<file path="config.mk">
export PLATFORM = asap7
export DESIGN_NAME = if_id_stage_reg
export DESIGN_NICKNAME = d
export VERILOG_FILES = /design/src/rtl/if_id_stage_reg_pkg.sv /design/src/rtl/if_id_stage_reg_inst_skid_buf.sv /design/src/rtl/if_id_stage_reg.sv
export SDC_FILE = /design/constraint.sdc
export NUM_CORES = 1
export LEC_CHECK = 0
export BUFFER_PORTS_ARGS = -buffer_cell BUFx2_ASAP7_75t_R
export CORE_MARGIN = 2
export CORE_UTILIZATION = 56
export CORNER = BC
export CTS_CLUSTER_SIZE = 20
export DETAILED_ROUTE_END_ITERATION = 8
export GPL_TIMING_DRIVEN = 0
export PLACE_DENSITY = 0.93
export RECOVER_POWER = 50
export SLEW_MARGIN = 25
export SYNTH_ARGS = -nofsm -noshare
export SYNTH_HDL_FRONTEND = slang
export SYNTH_SLANG_ARGS = --single-unit
</file>
<file path="constraint.sdc">
# times in ps, capacitances in fF
create_clock -name clk -period 210 [get_ports clk]
set_clock_uncertainty 15 [all_clocks]
set_input_delay 10.5 -clock clk [delete_from_list [all_inputs] [get_ports clk]]
set_output_delay 10.5 -clock clk [all_outputs]
set_load 3 [all_outputs]
</file>
<file path="src/rtl/if_id_stage_reg_pkg.sv">
`default_nettype none
// ============================================================================
// Module      : if_id_stage_reg_pkg
// Description : Shared control encodings, bubble word and skid-state codes
//               for the IF/ID stage register.
// Revision    : 1.0 - initial release
// ============================================================================
package if_id_stage_reg_pkg;

    localparam logic        c_rst_enable    = 1'b1;
    localparam logic        c_clear_enable  = 1'b1;
    localparam logic        c_clear_disable = 1'b0;
    localparam logic        c_stall_enable  = 1'b1;
    localparam logic        c_stall_disable = 1'b0;

    localparam logic [31:0] c_nop_inst      = 32'h0000_0000;

    // Skid buffer occupancy states
    localparam int          c_sk_w          = 1;
    localparam logic [c_sk_w-1:0] c_sk_empty = 1'b0;
    localparam logic [c_sk_w-1:0] c_sk_full  = 1'b1;

endpackage : if_id_stage_reg_pkg
`default_nettype wire

</file>
<file path="src/rtl/if_id_stage_reg_inst_skid_buf.sv">
`default_nettype none
// ============================================================================
// Module      : inst_skid_buf
// Description : One-entry {pc, inst} holding buffer with load, unload and
//               flush controls; reports occupancy on o_full.
// Revision    : 1.0 - initial release
// ============================================================================
module inst_skid_buf
    import if_id_stage_reg_pkg::*;
#(
    parameter int ADDR_W = 32,
    parameter int DATA_W = 32
) (
    input  logic              clk,
    input  logic              rst,
    input  logic              i_load,
    input  logic              i_unload,
    input  logic              i_flush,
    input  logic [ADDR_W-1:0] i_pc,
    input  logic [DATA_W-1:0] i_inst,
    output logic              o_full,
    output logic [ADDR_W-1:0] o_pc,
    output logic [DATA_W-1:0] o_inst
);

    logic [c_sk_w-1:0] r_state;
    logic [c_sk_w-1:0] w_state_next;
    logic [ADDR_W-1:0] r_pc;
    logic [DATA_W-1:0] r_inst;
    logic              w_capture;

    always_ff @(posedge clk) begin
        if (rst == c_rst_enable) begin
            r_state <= c_sk_empty;
        end else begin
            r_state <= w_state_next;
        end
    end

    always_comb begin
        w_state_next = r_state;
        w_capture    = 1'b0;
        case (r_state)
            c_sk_empty: begin
                if (!i_flush && i_load) begin
                    w_state_next = c_sk_full;
                    w_capture    = 1'b1;
                end
            end
            c_sk_full: begin
                if (i_flush || i_unload) begin
                    w_state_next = c_sk_empty;
                end
            end
            default: w_state_next = c_sk_empty;
        endcase
    end

    always_ff @(posedge clk) begin
        if (rst == c_rst_enable) begin
            r_pc   <= '0;
            r_inst <= '0;
        end else if (w_capture) begin
            r_pc   <= i_pc;
            r_inst <= i_inst;
        end
    end

    assign o_full = (r_state == c_sk_full);
    assign o_pc   = r_pc;
    assign o_inst = r_inst;

endmodule : inst_skid_buf
`default_nettype wire

</file>
<file path="src/rtl/if_id_stage_reg.sv">
`default_nettype none
// ============================================================================
// Module      : if_id_stage_reg
// Description : IF/ID pipeline register with flush bubble, stall hold,
//               one-entry skid buffer and saturating flush counter.
// Revision    : 1.0 - initial release
// ============================================================================
module if_id_stage_reg
    import if_id_stage_reg_pkg::*;
#(
    parameter int                ADDR_W   = 32,
    parameter int                DATA_W   = 32,
    parameter logic [DATA_W-1:0] NOP_INST = DATA_W'(c_nop_inst),
    parameter int                CNT_W    = 16
) (
    input  logic              clk,
    input  logic              rst,
    input  logic              clear,
    input  logic              stall,
    input  logic [ADDR_W-1:0] if_pc,
    input  logic [DATA_W-1:0] if_inst,
    input  logic              if_valid,
    output logic              if_ready,
    output logic [ADDR_W-1:0] id_pc,
    output logic [DATA_W-1:0] id_inst,
    output logic              id_valid,
    output logic [CNT_W-1:0]  flush_cnt
);

    logic              w_skid_full;
    logic [ADDR_W-1:0] w_skid_pc;
    logic [DATA_W-1:0] w_skid_inst;
    logic              w_accept;
    logic              w_load;
    logic              w_unload;
    logic              w_clear;
    logic              w_stall;

    logic [ADDR_W-1:0] r_id_pc;
    logic [DATA_W-1:0] r_id_inst;
    logic              r_id_valid;
    logic [CNT_W-1:0]  r_flush_cnt;

    assign w_clear  = (clear == c_clear_enable);
    assign w_stall  = (stall == c_stall_enable);
    assign if_ready = (rst != c_rst_enable) & ~w_skid_full;
    assign w_accept = if_valid & if_ready;

    // A stalled decode parks the accepted word; an unstalled one drains the skid first.
    assign w_load   = ~w_clear & w_stall & w_accept;
    assign w_unload = ~w_clear & ~w_stall;

    inst_skid_buf #(
        .ADDR_W (ADDR_W),
        .DATA_W (DATA_W)
    ) u_skid (
        .clk      (clk),
        .rst      (rst),
        .i_load   (w_load),
        .i_unload (w_unload),
        .i_flush  (w_clear),
        .i_pc     (if_pc),
        .i_inst   (if_inst),
        .o_full   (w_skid_full),
        .o_pc     (w_skid_pc),
        .o_inst   (w_skid_inst)
    );

    always_ff @(posedge clk) begin
        if (rst == c_rst_enable) begin
            r_id_pc    <= '0;
            r_id_inst  <= NOP_INST;
            r_id_valid <= 1'b0;
        end else if (w_clear) begin
            r_id_pc    <= '0;
            r_id_inst  <= NOP_INST;
            r_id_valid <= 1'b0;
        end else if (w_stall) begin
            r_id_pc    <= r_id_pc;
            r_id_inst  <= r_id_inst;
            r_id_valid <= r_id_valid;
        end else if (w_skid_full) begin
            r_id_pc    <= w_skid_pc;
            r_id_inst  <= w_skid_inst;
            r_id_valid <= 1'b1;
        end else if (w_accept) begin
            r_id_pc    <= if_pc;
            r_id_inst  <= if_inst;
            r_id_valid <= 1'b1;
        end else begin
            r_id_inst  <= NOP_INST;
            r_id_valid <= 1'b0;
        end
    end

    // Counts clear cycles and sticks at all-ones.
    always_ff @(posedge clk) begin
        if (rst == c_rst_enable) begin
            r_flush_cnt <= '0;
        end else if (w_clear && !(&r_flush_cnt)) begin
            r_flush_cnt <= r_flush_cnt + 1'b1;
        end
    end

    assign id_pc     = r_id_pc;
    assign id_inst   = r_id_inst;
    assign id_valid  = r_id_valid;
    assign flush_cnt = r_flush_cnt;

endmodule : if_id_stage_reg
`default_nettype wire

</file>
==> results.md, run 1 <==
- Outcome: complete, but fails checks
- Failing checks: setup timing
- Drt wl/cell: 2.34 um
- Startpoint types: flop
- Final hold violations: 0
- Max-slew headroom: 82.9%
- DR iter-0 viols: 301
- Finished Layout Cells: 1,270
- Sequential element share of the synthesized area: 44.8%
- CP Depth: 6
- Share of post-route cells with drive strength above 1: 56.4%
- Synthesized area per cell: 0.131 um^2
- Num CTS Buffers: 17
- Layout area overhead: 42.6%
- Crit-path cells: BUFx6f, BUFx4f, AND3x2, BUFx2, AO221x1, OA211x2
- Vias per cell: 7.33
- Sequential Power Share: 38.7%
- Antenna-violating nets left: 0
- Clock tree buffer depth: 2
- Start point of the worst hold path: if_inst[22]
- WL M3: 1.52 mm
- Synth area leaders: DFFHQNx1 45%, OA211x2 16%, NAND2x1 6.0%
- Sw Pwr: 0.646 mW
- HPWL Detailed: 1.64 mm
- Fmax: 4730 MHz
- GPL Wtd Cong: 0.564
- YS warnings: 1
- GRT Overall Usage: 11.0%
- FF-to-FF path depth: 6
- DR pass1 iterations: 4
- Number of buffers and inverters on the critical path: 3
- Clock sink count: 146
- Critical path class: flop to flop
- Final Max Tran Viols: 0
- Peak supply drop: 8570 uV
- Ys async rst share: 0%
- Antenna diodes: 0
- Core area: 164 um^2
- Die H: 17.0 um
- Worst-skew pair later-pin latency: 62 ps
- Chip width: 17.0 um
- # port buffers: 150
- Synthesized net count: 794
- WL M2: 900 um
- Class of the worst hold path: input port to flop
- FF-to-FF Start: u_skid.o_full$_SDFF_PP0_
- DR vias: 9,309
- DRC: 0
- Fin util: 82.4%
- Setup TNS Final: -3.16 ps
- R2r setup slk: -1 ps
- Fin area: 136 um^2
- Post-DP Area: 109 um^2
- Row count: 47
- WP data arrival: 250 ps
- Root buffer cell: BUFx4
- Clock power share: 48.4%
- Pleak: 85.2 nW
- Synth area leader: DFFHQNx1
- DIE AREA: 290 um^2
- CP endpoint kind: flop
- Worst path top cell family by delay: buffers and inverters
- Hold endpoint: u_skid.o_inst[22]$_SDFFE_PP0P_
- IO Count: 151
- Req. time, crit path: 249 ps
- Power Internal: 2.23 mW
- First-pass GRT wire length: 4.12 mm
- RSZ-0062 raised after global routing: yes
- Main synth FF type: DFFHQNx1
- Hold Path Depth: 6
- Synth Register Bits: 146
- Highest-count cells in the layout ignoring fill and taps: 463 x BUFx2, 146 x DFFHQNx1, 134 x OA211x2, 118 x INVx1, 65 x NAND2x1
- DP Cell Count: 969
- Synth unique cells: 29
- Crit share post-route: 101%
- Final WS setup: -1.30 ps
- Commonest non-fill, non-tap cell in the layout: BUFx2
- Gr ovfl total: 0
- Worst-path fanout max: 19
- Slew @ Worst Pin: 54.8 ps
- Pwr dens: 21,200 nW/um^2
- Power consumption: 2.88 mW
- Clk pin slew, worst setup/hold paths: 13 ps
- Worst R2R End: id_inst[3]$_SDFFE_PP0N_
- Min cycle time layout: 211 ps
- Worst Setup SP: u_skid.o_full$_SDFF_PP0_
- Synth Instances: 725
- Crit-path slowest cell: DFFHQNx1
- Setup-failing EPs final: 6
- Vias in the first global route: 8,058
- H-tree levels: 4
- CTS tree: done
- Synth top area share: 44.8%
- Fin nets: 1,232
- Switch share: 22.5%
- Total of max-cap violations: 0
- Slowest Stage Delay on Critical Path: 39 ps
- Routed length on M4: 405 um
- WL final: 2.97 mm
- Mapped Area: 95.1 um^2
- Largest net degree at the start of global routing: 20
- Max Used Layer: M5
- Starting Density: 57.8%
- Comb power frac: 12.9%
## metrics by stage
stage | setup slack (ps) | hold WS [ps]
finish | -1.30 | 1.82
CTS | 3.28 | -23.6
global placement | 8.85 | 18.8
floorplan | 19.8 | 5.92
detailed placement | 8.75 | 19.0
global route | -5.53 | 0.748
## how the worst max path moves through the flow
stage,endpoint,slack (ps)
2_1_floorplan,flush_cnt[4]$_SDFFE_PP0P_,20
3_3_place_gp,id_inst[28]$_SDFFE_PP0N_,9
3_5_place_dp,u_skid.o_inst[7]$_SDFFE_PP0P_,9
4_1_cts,u_skid.o_inst[0]$_SDFFE_PP0P_,3
5_1_grt,id_inst[28]$_SDFFE_PP0N_,-6
6_report,id_inst[3]$_SDFFE_PP0N_,-1
## sequential cells by signal (all words and copies together), names as in the netlist
name           flops
flush_cnt         16
id_valid           1
u_skid.o_inst     32
u_skid.o_pc       32
id_inst           32
id_pc             32
u_skid.o_full      1
## power groups by stage
stage / Clock (mW) / Combinational (mW) / Sequential (mW)
final: 1.39 / 0.372 / 1.11
after global routing: 1.42 / 0.383 / 1.11
after CTS: 1.38 / 0.331 / 1.11
after detailed placement: 0 / 0.248 / 1.14
after global placement: 0 / 0.246 / 1.14
after floorplan: 0 / 0.174 / 1.14
## per-layer routing
metal / vias to the layer above / track usage, %
M1: 3387 / -
M2: 4874 / 22.7
M3: 908 / 23.2
M4: 140 / 4.09
M5: 0 / 3.44
M6: 0 / 0
M7: - / 0
## Yosys cell counts, types with 2 or more instances
cell type / instances
OA21x2: 3
AOI211x1: 2
AOI21x1: 4
OA211x2: 134
AND2x2: 4
DFFHQNx1: 146
AOI221x1: 2
INVx1: 118
OR3x1: 36
OR5x1: 2
BUFx3: 7
BUFx6f: 9
OR2x2: 5
AND3x1: 2
AO221x1: 32
NAND2x1: 65
AND5x1: 2
NOR2x1: 42
BUFx2: 46
OR4x1: 12
NOR3x1: 3
AO21x1: 42
## logic make-up after synthesis
logic type,Yosys count,synth area share (%)
AOI/OAI and AO/OA,221,27.2
buffers and inverters,182,11.2
and+or+nand+nor,176,16.8
DFF,146,44.8
## layout make-up
type | count | area [um^2]
plain buffers | 62 | 5.35
clock buffers | 28 | 6.77
clock inverters | 4 | 0.365
fillers | 588 | 28.9
inverters | 119 | 5.23
multi-input cells | 397 | 41.9
flip-flops and latches | 146 | 42.6
well taps | 94 | 2.74
repair buffers | 420 | 30.6
## worst min-delay path: cells and delay by family
family / cells / cell delay (ps)
compound gates: 1 / 21
buf+inv: 5 / 59
## timing repair
action                                  4_1_cts  5_1_grt
setup buffers                                 0        1
resized for setup                             0        2
pin swaps                                     0        1
hold buffers                                202       67
hold endpoints to repair                    145       61
endpoints found under the setup margin        1       40
Note: power is estimated with default switching activity, not from simulation.
==> inputs of run 2 (changes only) <==
--- a/config.mk
+++ b/config.mk
@@ -5,14 +5,14 @@
 export SDC_FILE = /design/constraint.sdc
 export NUM_CORES = 1
 export LEC_CHECK = 0
-export BUFFER_PORTS_ARGS = -buffer_cell BUFx2_ASAP7_75t_R
 export CORE_MARGIN = 2
-export CORE_UTILIZATION = 56
+export CORE_UTILIZATION = 60
 export CORNER = BC
 export CTS_CLUSTER_SIZE = 20
 export DETAILED_ROUTE_END_ITERATION = 8
+export DONT_BUFFER_PORTS = 1
 export GPL_TIMING_DRIVEN = 0
-export PLACE_DENSITY = 0.93
+export PLACE_DENSITY = 0.89
 export RECOVER_POWER = 50
 export SLEW_MARGIN = 25
 export SYNTH_ARGS = -nofsm -noshare
==> run 2 against run 1 <==
The run ends with hold timing, setup timing unresolved; flip-flop and latch count did not move; routed wire length up 5.4%; non-clock buffer count decreased by 64; power is 5.2% lower; sequential power about the same; via count is 0.76% lower; fmax grew 0.54%; critical path type unchanged.
==> results.md, run 2 (synthesis gave the netlist of run 1 again) <==
- Antenna diodes: 0 (unchanged)
- CTS tree: done
- Antenna-violating nets left: 0 (unchanged)
- WL final: 3.13 mm (+5.4%)
- Crit share post-route: 100% (-0.54 points)
- Crit-path slowest cell: DFFHQNx1
- Worst path top cell family by delay: buffers and inverters
- # port buffers: 0 (-100%)
- Crit-path cells: BUFx6f, INVx3, OR5x1, BUFx6f, BUFx6f, NAND2x1, OA211x2
- Failing checks: hold timing, setup timing
- DRC: 0 (unchanged)
- Max-slew headroom: 83.0% (+0.096 points)
- Clock sink count: 146 (unchanged)
- HPWL Detailed: 1.66 mm (+1.2%)
- DR iter-0 viols: 251 (-17%)
- Clock tree buffer depth: 2 (unchanged)
- Fin nets: 1,168 (-5.2%)
- Commonest non-fill, non-tap cell in the layout: BUFx2
- Die H: 16.6 um (-2.6%)
- Fmax: 4760 MHz (+0.54%)
- Start point of the worst hold path: if_inst[7]
- H-tree levels: 4 (unchanged)
- Pwr dens: 21,000 nW/um^2 (-1.1%)
- Startpoint types: flop
- First-pass GRT wire length: 3.87 mm (-5.9%)
- DR pass1 iterations: 4 (unchanged)
- Fin area: 130 um^2 (-4.1%)
- Number of buffers and inverters on the critical path: 4 (+1)
- WL M3: 1.67 mm (+10%)
- DIE AREA: 275 um^2 (-5.1%)
- DR vias: 9,238 (-0.76%)
- WP data arrival: 248 ps (-2 ps)
- Peak supply drop: 8270 uV (-3.5%)
- Clk pin slew, worst setup/hold paths: 12 ps (about the same)
- Drt wl/cell: 2.60 um (+11%)
- Slowest Stage Delay on Critical Path: 39 ps (about the same)
- Layout area overhead: 36.7%
- Vias per cell: 7.67 (+4.7%)
- GPL Wtd Cong: 0.590 (+4.6%)
- Worst-path fanout max: 10 (-9)
- Outcome: complete, but fails checks
- Slew @ Worst Pin: 54.5 ps (-0.306 ps)
- CP endpoint kind: flop
- Num CTS Buffers: 17 (unchanged)
- Routed length on M4: 402 um (-0.74%)
- FF-to-FF Start: u_skid.o_full$_SDFF_PP0_
- Filler cell count: 528 (-10%)
- Critical path class: flop to flop
- Gr ovfl total: 0 (unchanged)
- Total of max-cap violations: 0 (unchanged)
- Req. time, crit path: 248 ps (about the same)
- Hold endpoint: u_skid.o_inst[7]$_SDFFE_PP0P_
- Post-DP Area: 97.7 um^2 (-10%)
- Row count: 46 (-2.1%)
- Largest net degree at the start of global routing: 20 (unchanged)
- Pleak: 80.2 nW (-5.9%)
- Worst hold margin: -0.111 ps (-1.93 ps)
- Final Max Tran Viols: 0 (unchanged)
- Root buffer cell: BUFx4
- Final WS setup: -0.160 ps (+1.14 ps)
- Final hold violations: 1 (+1)
- WL M2: 867 um (-3.7%)
- Most frequent CP cell: BUFx6f
- Highest-count cells in the layout ignoring fill and taps: 403 x BUFx2, 146 x DFFHQNx1, 134 x OA211x2, 118 x INVx1, 65 x NAND2x1
- Core area: 156 um^2 (-5.4%)
- Worst-skew pair later-pin latency: 64 ps (+2 ps)
- Worst R2R End: u_skid.o_pc[22]$_SDFFE_PP0P_
- Chip width: 16.6 um (-2.6%)
- Hold Path Depth: 6 (unchanged)
- GRT Overall Usage: 10.8% (-0.25 points)
- FF-to-FF path depth: 7 (+1)
- Setup-failing EPs final: 1 (-5)
- R2r setup slk: -0.2 ps (about the same)
- Share of post-route cells with drive strength above 1: 53.9% (-2.5 points)
- Fin util: 83.5% (+1.1 points)
- Class of the worst hold path: input port to flop
- IO Count: 151 (unchanged)
- Min cycle time layout: 210 ps (-1.14 ps)
- Vias in the first global route: 7,377 (-8.5%)
- Postcts setup bufs: 0 (unchanged)
- Dpl ws: 7.24 ps (-1.51 ps)
- Starting Density: 61.1% (+3.3 points)
run 2: how the worst max path moves through the flow:
stage | startpoint | endpoint | slack (ps) | cells past startpoint
floorplan | flush_cnt[7]$_SDFFE_PP0P_ | flush_cnt[4]$_SDFFE_PP0P_ | 20 | 5
CTS | u_skid.o_full$_SDFF_PP0_ | id_pc[7]$_SDFFE_PP0P_ | 2 | 7
finish | u_skid.o_full$_SDFF_PP0_ | u_skid.o_pc[22]$_SDFFE_PP0P_ | -0.2 | 7
global placement | u_skid.o_full$_SDFF_PP0_ | id_inst[11]$_SDFFE_PP0N_ | 10 | 6
global route | u_skid.o_full$_SDFF_PP0_ | id_pc[26]$_SDFFE_PP0P_ | -3 | 7
detailed placement | u_skid.o_full$_SDFF_PP0_ | u_skid.o_inst[19]$_SDFFE_PP0P_ | 7 | 7
run 2: stage by stage:
step	hold WS, ps	setup TNS (ps)	cells	power (mW)
2_1_floorplan	5.92	0	725	1.32
3_3_place_gp	6.79	0	817	1.34
3_5_place_dp	6.88	0	817	1.34
4_1_cts	-46.8	0	1019	2.62
5_1_grt	-1.97	-8.57	1204	2.76
6_report	-0.111	-0.160	1204	2.73
run 2: report_power, final:
part | internal [mW] | switching [mW] | leakage (nW)
Sequential | 1.09 | 0.0213 | 24.0
Combinational | 0.198 | 0.170 | 50.3
Clock | 0.816 | 0.431 | 5.94
Total | 2.11 | 0.622 | 80.2
run 2: tightest hold or removal path, cell delays in order:
cell and delay [ps]:
BUFx2 11, BUFx2 12, BUFx2 12, BUFx2 12, BUFx2 13, OA211x2 21
run 2: layer usage:
layer  track usage [%]  part of all wire (%)  up-vias
M7                   0                     0        -
M6                   0                     0        0
M5                3.82                   6.0        2
M4                4.67                    13      192
M3                23.1                    53      956
M2                20.6                    28     4829
M1                   -                     -     3259
run 2: timing repair:
| item | 4_1_cts | 5_1_grt |
|---|---|---|
| cloned | 0 | 0 |
| resized for setup | 0 | 2 |
| endpoints found under the setup margin | 1 | 29 |
| endpoints found under the hold margin | 146 | 119 |
| hold buffers | 171 | 185 |
run 2: area by class of cell:
type                    instances  area (um^2)  share of cell area, %
clock buffers                  29         6.07                   4.67
repair buffers                356         26.0                   20.0
inverters                     119         5.23                   4.03
plain buffers                  62         5.37                   4.13
flip-flops and latches        146         42.6                   32.8
well taps                      92         2.68                   2.06
multi-input cells             397         41.9                   32.2
clock inverters                 3        0.219                  0.168
